### config.mk
export PLATFORM = asap7
export DESIGN_NAME = alu
export DESIGN_NICKNAME = d
export VERILOG_FILES = /design/src/rtl/alu_pkg.sv /design/src/rtl/alu_comb.sv /design/src/rtl/alu.sv
export SDC_FILE = /design/constraint.sdc
export NUM_CORES = 1
export LEC_CHECK = 0
export ABC_AREA = 1
export BUFFER_PORTS_ARGS = -buffer_cell BUFx4_ASAP7_75t_R
export CORE_MARGIN = 0.5
export CORE_UTILIZATION = 50
export CORNER = BC
export DETAILED_ROUTE_END_ITERATION = 8
export PLACE_DENSITY = 0.74
export SYNTH_ARGS = -nofsm -noshare
export SYNTH_HDL_FRONTEND = slang
export SYNTH_HIERARCHICAL = 1
export SYNTH_MINIMUM_KEEP_SIZE = 0
export SYNTH_SLANG_ARGS = --single-unit
### constraint.sdc
# times in ps, capacitances in fF
create_clock -name clk -period 270 [get_ports clk]
set_input_delay 13.5 -clock clk [delete_from_list [all_inputs] [get_ports clk]]
set_output_delay 13.5 -clock clk [all_outputs]
set_load 3 [all_outputs]
### src/rtl/alu_pkg.sv
// Shared definitions for the 8-bit ALU: operand width and operation encoding.
package alu_pkg;

  localparam int DATA_W = 8;

  typedef enum logic [2:0] {
    OP_ADD = 3'b000,
    OP_SUB = 3'b001,
    OP_AND = 3'b010,
    OP_OR  = 3'b011,
    OP_XOR = 3'b100
  } op_e;

endpackage

### src/rtl/alu_comb.sv
// Combinational ALU datapath. ADD and SUB share a single 9-bit adder.
module alu_comb
  import alu_pkg::*;
(
  input  logic [DATA_W-1:0] a,
  input  logic [DATA_W-1:0] b,
  input  logic [2:0]        op,
  output logic [DATA_W-1:0] result,
  output logic              carry_out,
  output logic              zero,
  output logic              overflow
);

  logic              is_sub;
  logic [DATA_W-1:0] b_opnd;
  logic [DATA_W:0]   sum;
  logic              add_ovf;

  // Subtraction is a + ~b + 1, so carry-out reads as "no borrow".
  assign is_sub  = (op == OP_SUB);
  assign b_opnd  = is_sub ? ~b : b;
  assign sum     = {1'b0, a} + {1'b0, b_opnd} + {{DATA_W{1'b0}}, is_sub};
  assign add_ovf = ~(a[DATA_W-1] ^ b_opnd[DATA_W-1]) & (a[DATA_W-1] ^ sum[DATA_W-1]);

  always_comb begin
    result    = '0;
    carry_out = 1'b0;
    overflow  = 1'b0;
    case (op)
      OP_ADD, OP_SUB: begin
        result    = sum[DATA_W-1:0];
        carry_out = sum[DATA_W];
        overflow  = add_ovf;
      end
      OP_AND:  result = a & b;
      OP_OR:   result = a | b;
      OP_XOR:  result = a ^ b;
      default: result = '0;
    endcase
  end

  assign zero = (result == '0);

endmodule

### src/rtl/alu.sv
// 8-bit ALU with one-cycle latency: registers the combinational datapath and a valid strobe.
module alu
  import alu_pkg::*;
(
  input  logic              clk,
  input  logic              rst,
  input  logic              in_valid,
  input  logic [DATA_W-1:0] a,
  input  logic [DATA_W-1:0] b,
  input  logic [2:0]        op,
  output logic              out_valid,
  output logic [DATA_W-1:0] result,
  output logic              carry_out,
  output logic              zero,
  output logic              overflow
);

  logic [DATA_W-1:0] result_next;
  logic              carry_next;
  logic              zero_next;
  logic              overflow_next;

  logic [DATA_W-1:0] result_reg;
  logic              carry_reg;
  logic              zero_reg;
  logic              overflow_reg;
  logic              valid_reg;

  alu_comb u_comb (
    .a         (a),
    .b         (b),
    .op        (op),
    .result    (result_next),
    .carry_out (carry_next),
    .zero      (zero_next),
    .overflow  (overflow_next)
  );

  // Result and flags load together so a transaction's flags never mix with another's.
  always_ff @(posedge clk or posedge rst) begin
    if (rst) begin
      result_reg   <= '0;
      carry_reg    <= 1'b0;
      zero_reg     <= 1'b1;
      overflow_reg <= 1'b0;
      valid_reg    <= 1'b0;
    end else begin
      valid_reg <= in_valid;
      if (in_valid) begin
        result_reg   <= result_next;
        carry_reg    <= carry_next;
        zero_reg     <= zero_next;
        overflow_reg <= overflow_next;
      end
    end
  end

  assign out_valid = valid_reg;
  assign result    = result_reg;
  assign carry_out = carry_reg;
  assign zero      = zero_reg;
  assign overflow  = overflow_reg;

endmodule

Word-level counts from Yosys, hierarchy flattened
Index checks and enable logic that the tools add are counted.
{"block": "totals", "register_bits": 12, "latch_bits": 0, "mem_bits_rw": 0, "romBits": 0, "input_bits": 22, "wordCells": 26, "mem_count": 0}
{"block": "classes", "add_sub_neg": 2, "n_mul": 0, "div_mod_pow": 0, "order_cmp": 0, "n_eq_ne": 4, "n_shift": 0, "muxes": 4, "bitwise": 8, "n_reduce_logical": 3}
{"operator": "$pmux 8 s4", "n": 1}
{"operator": "$add 8x8->9", "n": 1}
{"operator": "$add 9x1->9", "n": 1}
{"operator": "$and 8x8->8", "n": 1}
{"operator": "$logic_not 8->1", "n": 1}
{"operator": "$mux 8", "n": 1}
{"operator": "$not 8->8", "n": 1}
{"operator": "$or 8x8->8", "n": 1}
{"operator": "$xor 8x8->8", "n": 1}
{"operator": "$eq 3x2->1 const B", "n": 2}
{"operator": "$eq 3x1->1 const B", "n": 1}
{"operator": "$eq 3x3->1 const B", "n": 1}
{"operator": "$logic_not 3->1", "n": 1}
{"operator": "$mux 1", "n": 2}
{"operator": "$reduce_or 2->1", "n": 1}
{"operator": "$xor 1x1->1", "n": 2}
{"operator": "$and 1x1->1", "n": 1}
{"operator": "$not 1->1", "n": 1}

Longest topological paths before layout
Gate-level depths: netlist of the first run.
{"block": "depth", "ltp_word": 7, "ltp_mapped": 16, "mapped_depth_nobuf": 15}

Hierarchy
The synthesis of the first run kept the hierarchy.
{"module": "alu_comb", "instances": 1, "cells_per_inst": 178, "area_each_um2": 16.271, "seq_area_each_um2": 0.000}
{"module": "alu", "instances": 1, "cells_per_inst": 51, "area_each_um2": 7.961, "seq_area_each_um2": 4.549}

Worst setup path before layout of the first run
No wires, ideal clock.
{"block": "synth_path", "kind": "input port to flip-flop", "from": "input port op[2]", "to": "register zero_reg, in the netlist zero", "setup_ps": 6.0, "arrival_ps": 231.8, "required_ps": 264.0, "setup_slack_ps": 32.2, "cell_stages": 14, "path_buffers": 0, "cell_sequence": "NOR2x2 -> NAND2x2 -> XNOR2x2 -> FAx1 -> INVx1 -> NAND3x1 -> OAI21x1 -> AND2x2 -> OAI21x1 -> NOR2x1 -> NAND2x1 -> NOR2x1 -> NAND2x1 -> OAI21x1"}
{"block": "synth_between", "elab_chain_cells": 6, "elab_cells_between_ends": 11, "classes_between": "add/sub: 2; eq/ne: 4; mux: 2; reduce/logical: 3"}
{"element": "start: declaration", "line": "alu.sv:10", "source": "input logic [2:0] op,"}
{"element": "$eq 3x1->1", "line": "alu_comb.sv:20, alu_comb.sv:29"}
{"element": "$mux 8", "line": "alu_comb.sv:21", "source": "assign b_opnd = is_sub ? ~b : b;"}
{"element": "$add 8x8->9", "line": "alu_comb.sv:22", "source": "assign sum = {1'b0, a} + {1'b0, b_opnd} + {{DATA_W{1'b0}}, is_sub};"}
{"element": "$add 9x1->9", "line": "alu_comb.sv:22"}
{"element": "$pmux 8 s4 (*)", "line": "alu_comb.sv:29", "source": "case (op)"}
{"element": "named net result_next[4]", "line": "alu.sv:18", "source": "logic [DATA_W-1:0] result_next;"}
{"element": "$logic_not 8->1 (*)", "line": "alu_comb.sv:42", "source": "assign zero = (result == '0);"}
{"element": "named net zero_next", "line": "alu.sv:20", "source": "logic zero_next;"}
{"element": "end signal: assignment", "line": "alu.sv:52", "source": "zero_reg <= zero_next;"}
{"element": "end: declaration", "line": "alu.sv:25", "source": "logic zero_reg;"}
The timed path passes the listed nets; every way through them passes the cells marked *.
A chain may end at the register's enable or synchronous reset.

Worst setup path in the final report of the first run
{"block": "layout_path", "from": "input port op[1]", "to": "register zero_reg, in the netlist zero"}
{"block": "layout_between", "elab_chain_cells": 6, "elab_cells_between_ends": 11, "classes_between": "add/sub: 2; eq/ne: 4; mux: 2; reduce/logical: 3"}
{"element": "$eq 3x1->1", "line": "alu_comb.sv:20, alu_comb.sv:29"}
{"element": "$mux 8", "line": "alu_comb.sv:21"}
{"element": "$add 8x8->9", "line": "alu_comb.sv:22"}
{"element": "$add 9x1->9", "line": "alu_comb.sv:22"}
{"element": "$pmux 8 s4 (*)", "line": "alu_comb.sv:29"}
{"element": "$logic_not 8->1 (*)", "line": "alu_comb.sv:42"}
{"element": "named net zero_next", "line": "alu.sv:20"}
Marked as above.

==> flow_metrics.env, run 1 <==
export IMPL_outcome="complete, no violations"
export IMPL_tns_ps=0
export IMPL_fp_dieW_um=7.96
export IMPL_slowest_delay_ps=26
export IMPL_cts_root_buf="BUFx2"
export IMPL_cp_data_required_time_ps=284
export IMPL_grt_overflow=0
export IMPL_dieArea_um2=63.4
export IMPL_grt_pass1_vias=1738
export IMPL_criticalPathCategory="input port to flop"
export IMPL_critPathSlowestCell="BUFx3"
export IMPL_yosysWarnings=33
export IMPL_drt_total_wl_um=355
export IMPL_crit_chain="BUFx4, NOR2x2, BUFx3, AOI21x1, INVx1, NAND3x1, NAND2x1, NOR2x1, NAND3x1, NAND2x1, INVx1, NAND2x1, AOI21x1, NAND2x1, NOR2x1, NAND2x1, OAI21x1"
export IMPL_ant_nets=0
export IMPL_start_util=0.519
export IMPL_vdd_drop_max_uv=1430
export IMPL_tightest_slew_ps=71.5
export IMPL_ys_seq_elements=12
export IMPL_setup_viol=0
export IMPL_powerDensity_mw_per_mm2=8480
export IMPL_cts_sinks=12
export IMPL_crit_family="simple AND/OR/NAND/NOR gates"
export IMPL_slew_headroom=0.777
export IMPL_r2r_start="result[7]"
export IMPL_fmax_ghz=4.45
export IMPL_detailed_place_hpwl_um=330
export IMPL_p_leak_nw=15.7
export IMPL_path_max_fanout=12
export IMPL_cts_repair_resized=0
export IMPL_cts_buffers=3
export IMPL_worstRegToRegCells=1
export IMPL_fin_skew_ps=0
export IMPL_antenna_cells_inserted=0
export IMPL_htreeDepth=1
export IMPL_grt_pass1_wl_um=666
export IMPL_clk_pin_slew_ps=14
export IMPL_areaGrowthSynthToFinish_pct=21.4
export IMPL_via_count=1741
export IMPL_final_net_count=301
export IMPL_tritoncts="done"
export IMPL_wl_per_cell_um=1.09
export IMPL_drtIter0Drc=9
export IMPL_drv_slew=0
export IMPL_path_buf_inv=4
export IMPL_finalHoldViolations=0
export IMPL_cp_end_kind="flop"
export IMPL_die_height_um=7.96
export IMPL_startpoint_type="input port"
export IMPL_rsz0062_at_grt="no"
export IMPL_routed_via_density=5.34
export IMPL_io_pins=34
export IMPL_largest_reg_flops=8
export IMPL_portBuffers=33
export IMPL_synthDistinctLibCells=27
export IMPL_ff2ff_setup_slack_ps=200
export IMPL_cp_num_cells=17
export IMPL_grt_max_degree=24
export IMPL_maxCapViolCount=0
export IMPL_hold_buffers=0
export IMPL_syn_avg_cell_area_um2=0.106
export IMPL_drive_gt1_frac=0.221
export IMPL_synth_area_um2=24.2
export IMPL_arrival_ps=239
export IMPL_post_route_period_util=0.832
export IMPL_drc_errors=0
export IMPL_fillerInstances=303
export IMPL_cts_setup_buffers=0
export IMPL_syn_inst=229
export IMPL_endpoint="zero"
export IMPL_min_path_type="input port to async pin"
export IMPL_gp_congestion=0.481
export IMPL_grt_use_total=0.0830
export IMPL_clk_path_buf_depth=2
export IMPL_period_minus_slack_ps=225
export IMPL_synth_seq_area_share=0.188
export IMPL_critPathLaunch="op[1]"
export IMPL_fin_util=0.630
export IMPL_reg2reg_to="result[7]"
export IMPL_clock_latency_ps=29
export IMPL_cpMostUsedCell="NAND2x1"
export IMPL_core_area_um2=46.7
export IMPL_row_count=25
export IMPL_first_pass_iters=2
-- metrics by stage --
stage	hold slack, ps	total power [mW]	instances	cell area [µm²]	worst slack (ps)
3_3_place_gp	35.4	0.216	323	29.2	17.4
6_report	3.65	0.249	326	29.4	45.4
4_1_cts	3.98	0.251	326	29.4	45.7
3_5_place_dp	36.0	0.217	323	29.2	15.0
2_1_floorplan	3.53	0.182	240	24.7	32.2
5_1_grt	4.78	0.261	326	29.4	35.1
-- synth_stat cells --
library cell	n	area share
AND2x2	8	0.029
AND3x1	3	0.011
AO21x1	11	0.040
AO22x1	5	0.027
AOI21x1	22	0.11
AOI22x1	1	0.0060
BUFx12f	1	0.011
BUFx3	1	0.0036
BUFx6f	3	0.018
DFFASRHQNx1	12	0.19
FAx1	1	0.0084
INVx1	59	0.11
INVx2	2	0.0048
NAND2x1	34	0.12
NAND2x2	1	0.0060
NAND3x1	10	0.066
NOR2x1	19	0.069
NOR2x2	1	0.0060
OA21x2	3	0.013
OA22x2	1	0.0060
OAI21x1	23	0.11
OAI22x1	1	0.0060
OR2x2	2	0.0072
TIEHIx1	1	0.0018
XNOR2x2	1	0.0066
XOR2x1	2	0.014
XOR2x2	1	0.0066
-- area by class of cell --
| type | instances | area, µm² | share of cell area |
|---|---|---|---|
| sequential | 12 | 4.55 | 0.155 |
| timing repair buffer | 38 | 3.81 | 0.129 |
| inverter | 61 | 2.70 | 0.0917 |
| tap | 50 | 1.46 | 0.0496 |
| clock buffer | 3 | 0.219 | 0.00744 |
| tie | 12 | 0.525 | 0.0178 |
| multi-input combinational | 150 | 16.2 | 0.549 |
-- cell families (layout without fill, tap and decap cells) --
family,after synthesis,in the layout,synth area share
AO/OA/AOI/OAI,67,67,0.314
XOR/XNOR,4,4,0.0277
adder cells (fa/ha/maj),1,1,0.00842
buffers and inverters,66,102,0.144
flip-flops,12,12,0.188
other,1,12,0.00181
AND/OR/NAND/NOR,78,78,0.316
-- worst min path at each step --
stage | from | end | slack [ps] | cells after the start
6_report | rst | result[2] | 4 | 2
5_1_grt | rst | result[2] | 5 | 2
4_1_cts | rst | result[3] | 4 | 2
3_5_place_dp | rst | result[1] | 36 | 2
3_3_place_gp | rst | result[2] | 35 | 2
2_1_floorplan | in_valid | out_valid | 4 | 0
-- routing by layer --
metal  routed length [µm]  part of all wire  up-vias  global-route usage
M1                      -                 -      785                   -
M2                    150              0.42      883               0.193
M3                    175              0.49       59               0.172
M4                     20             0.056       14             0.00898
M5                      9             0.025        0              0.0253
M6                      0                 0        0                   0
M7                      0                 0        -                   0
-- power by group --
part / leakage, nW / switching [mW] / internal, mW
registers: 1.31 / 0.00573 / 0.0584
clock network: 0.130 / 0.0193 / 0.0150
logic: 14.3 / 0.0883 / 0.0625
-- cell usage in the layout (no fill, tap or decap) --
cell type,n
AND2x2,8
AND3x1,3
AO21x1,11
AO22x1,5
AOI21x1,22
AOI22x1,1
BUFx2,3
BUFx3,5
BUFx4,33
DFFASRHQNx1,12
FAx1,1
INVx1,59
INVx2,2
NAND2x1,34
NAND2x2,1
NAND3x1,10
NOR2x1,19
NOR2x2,1
OA21x2,3
OA22x2,1
OAI21x1,23
OAI22x1,1
OR2x2,2
TIEHIx1,12
XNOR2x2,1
XOR2x1,2
XOR2x2,1
Note: power is estimated with default switching activity, not from simulation.
==> run 2: changes to the inputs <==
Settings changed: PLACE_DENSITY 0.74 to 0.77.
Clock period 270 ps to 195 ps, I/O delays scaled along.
==> run 2 against run 1 <==
  * Critical path depth decreased by 2
  * Core utilization increased by 9.4 points
  * Count of clock-buffer cells in the layout unchanged
==> flow_metrics.env, run 2 (synthesis gave the netlist of run 1 again) <==
export IMPL_wl_per_cell_um=1.08
export IMPL_largest_reg_flops=8
export IMPL_ant_nets=0
export IMPL_placed_area_um2=32.9
export IMPL_io_pins=34
export IMPL_drtIter0Drc=8
export IMPL_path_max_fanout=3
export IMPL_cts_sinks=12
export IMPL_mostFrequentLayoutCell="INVx1"
export IMPL_critPathSlowestCell="FAx1"
export IMPL_clk_pin_slew_ps=14
export IMPL_drt_total_wl_um=396
export IMPL_detailed_place_hpwl_um=366
export IMPL_power_frac_comb=0.647
export IMPL_die_height_um=7.96
export IMPL_start_util=0.519
export IMPL_whs_ps=0.465
export IMPL_htreeDepth=1
export IMPL_startpoint_type="input port"
export IMPL_areaGrowthSynthToFinish_pct=39.5
export IMPL_busiest_layer="M3"
export IMPL_grt_max_degree=24
export IMPL_clkPwrFrac=0.123
export IMPL_period_minus_slack_ps=195
export IMPL_path_buf_inv=1
export IMPL_outcome="complete, no violations"
export IMPL_p_sw_mw=0.165
export IMPL_routed_via_density=5.28
export IMPL_switching_share=0.429
export IMPL_final_net_count=343
export IMPL_arrival_ps=218
export IMPL_tightest_slew_ps=70.8
export IMPL_drc_errors=0
export IMPL_drive_gt1_frac=0.327
export IMPL_use_m3=0.217
export IMPL_p_int_mw=0.220
export IMPL_crit_chain="BUFx12f, NOR2x2, NAND2x2, XNOR2x2, FAx1, OAI22x1, NOR2x1, NAND2x1, NOR2x1, NAND2x1, NOR2x1, NAND2x1, NOR2x1, NAND2x1, OAI21x1"
export IMPL_cts_root_buf="BUFx2"
export IMPL_vdd_drop_max_uv=1790
export IMPL_fmax_ghz=5.13
export IMPL_p_leak_nw=19.8
export IMPL_fin_skew_ps=0
export IMPL_clk_path_buf_depth=2
export IMPL_fp_dieW_um=7.96
export IMPL_dp_slack_ps=-42.1
export IMPL_fin_util=0.725
export IMPL_first_pass_iters=2
export IMPL_setup_viol=0
export IMPL_slowest_delay_ps=36
export IMPL_dieArea_um2=63.4
export IMPL_min_path_type="input port to flop"
export IMPL_cts_buffers=3
export IMPL_row_count=25
export IMPL_finalHoldViolations=0
export IMPL_cp_data_required_time_ps=218
export IMPL_gp_congestion=0.495
export IMPL_via_count=1944
export IMPL_totalPowerFinal_mw=0.385
export IMPL_core_area_um2=46.7
export IMPL_grt_util_m2=0.195
export IMPL_grt_pass1_wl_um=752
export IMPL_maxCapViolCount=0
export IMPL_crit_family="simple AND/OR/NAND/NOR gates"
export IMPL_seqPwrFrac=0.231
export IMPL_tritoncts="done"
export IMPL_layout_common_cells="59 x INVx1, 40 x BUFx3, 33 x NAND2x1, 30 x BUFx4, 23 x OAI21x1"
export IMPL_powerDensity_mw_per_mm2=11400
export IMPL_clock_latency_ps=29
export IMPL_criticalPathCategory="input port to flop"
export IMPL_grtUsagem4=0.0124
export IMPL_antenna_cells_inserted=0
export IMPL_setup_slack_ps=0.0918
export IMPL_rsz0062_at_grt="yes"
export IMPL_cp_end_kind="flop"
export IMPL_post_route_period_util=1.00
export IMPL_grt_pass1_vias=1926
export IMPL_grt_use_total=0.0942
export IMPL_grt_overflow=0
export IMPL_slew_headroom=0.779
export IMPL_portBuffers=33
export IMPL_fin_area_um2=33.8
export IMPL_drv_slew=0
==> run 2: cell types whose count changed in the layout (fill, tap and decap cells not counted), sizes merged <==
| cell | previous run | this run |
|---|---|---|
| BUF | 41 | 83 |
==> run 2: path summary, 6_finish.rpt <==
kind                              to      start  cells past startpoint  slack, ps
max                             zero      op[1]                     15       0.09
min in group asynchronous  result[2]        rst                      3         11
max reg2reg                result[2]  result[2]                      1        125
max in group asynchronous       zero        rst                      3        149
min reg2reg                result[7]  result[7]                      1         38
min                        out_valid   in_valid                      1        0.5
==> run 2: metrics by stage <==
step	cells	TNS, ps
global placement	361	-208
finish	368	0
floorplan	240	-61.6
CTS	367	-4.52
detailed placement	361	-239
global route	368	-7.51
==> run 2: cell type report <==
type	count	area, µm²
Clock buffer	3	0.219
Fill cell	271	12.8
Inverter	61	2.70
Multi-Input combinational cell	150	16.2
Sequential cell	12	4.55
Tap cell	50	1.46
Tie cell	12	0.525
Timing Repair Buffer	80	8.15
==> run 2: power groups by stage <==
stage / combinational [mW] / sequential (mW) / clock (mW)
after CTS: 0.250 / 0.0890 / 0.0480
after floorplan: 0.163 / 0.0895 / 0
final: 0.249 / 0.0888 / 0.0473
after global placement: 0.243 / 0.0904 / 0
after global routing: 0.261 / 0.0896 / 0.0512
after detailed placement: 0.245 / 0.0906 / 0
==> run 2: timing repair <==
| action | in CTS | in global routing |
|---|---|---|
| gates resized for setup | 7 | 0 |
| hold buffers | 1 | 0 |
| setup buffers | 2 | 1 |
| endpoints found under the setup margin | 4 | 3 |
| pin swaps | 11 | 5 |
| endpoints found under the hold margin | 5 | 0 |
==> run 2: layer usage <==
layer	share of wire	routed length (µm)
M2	0.38	149
M4	0.043	17
M7	0	0
M5	0.018	7
M3	0.56	222
M6	0	0
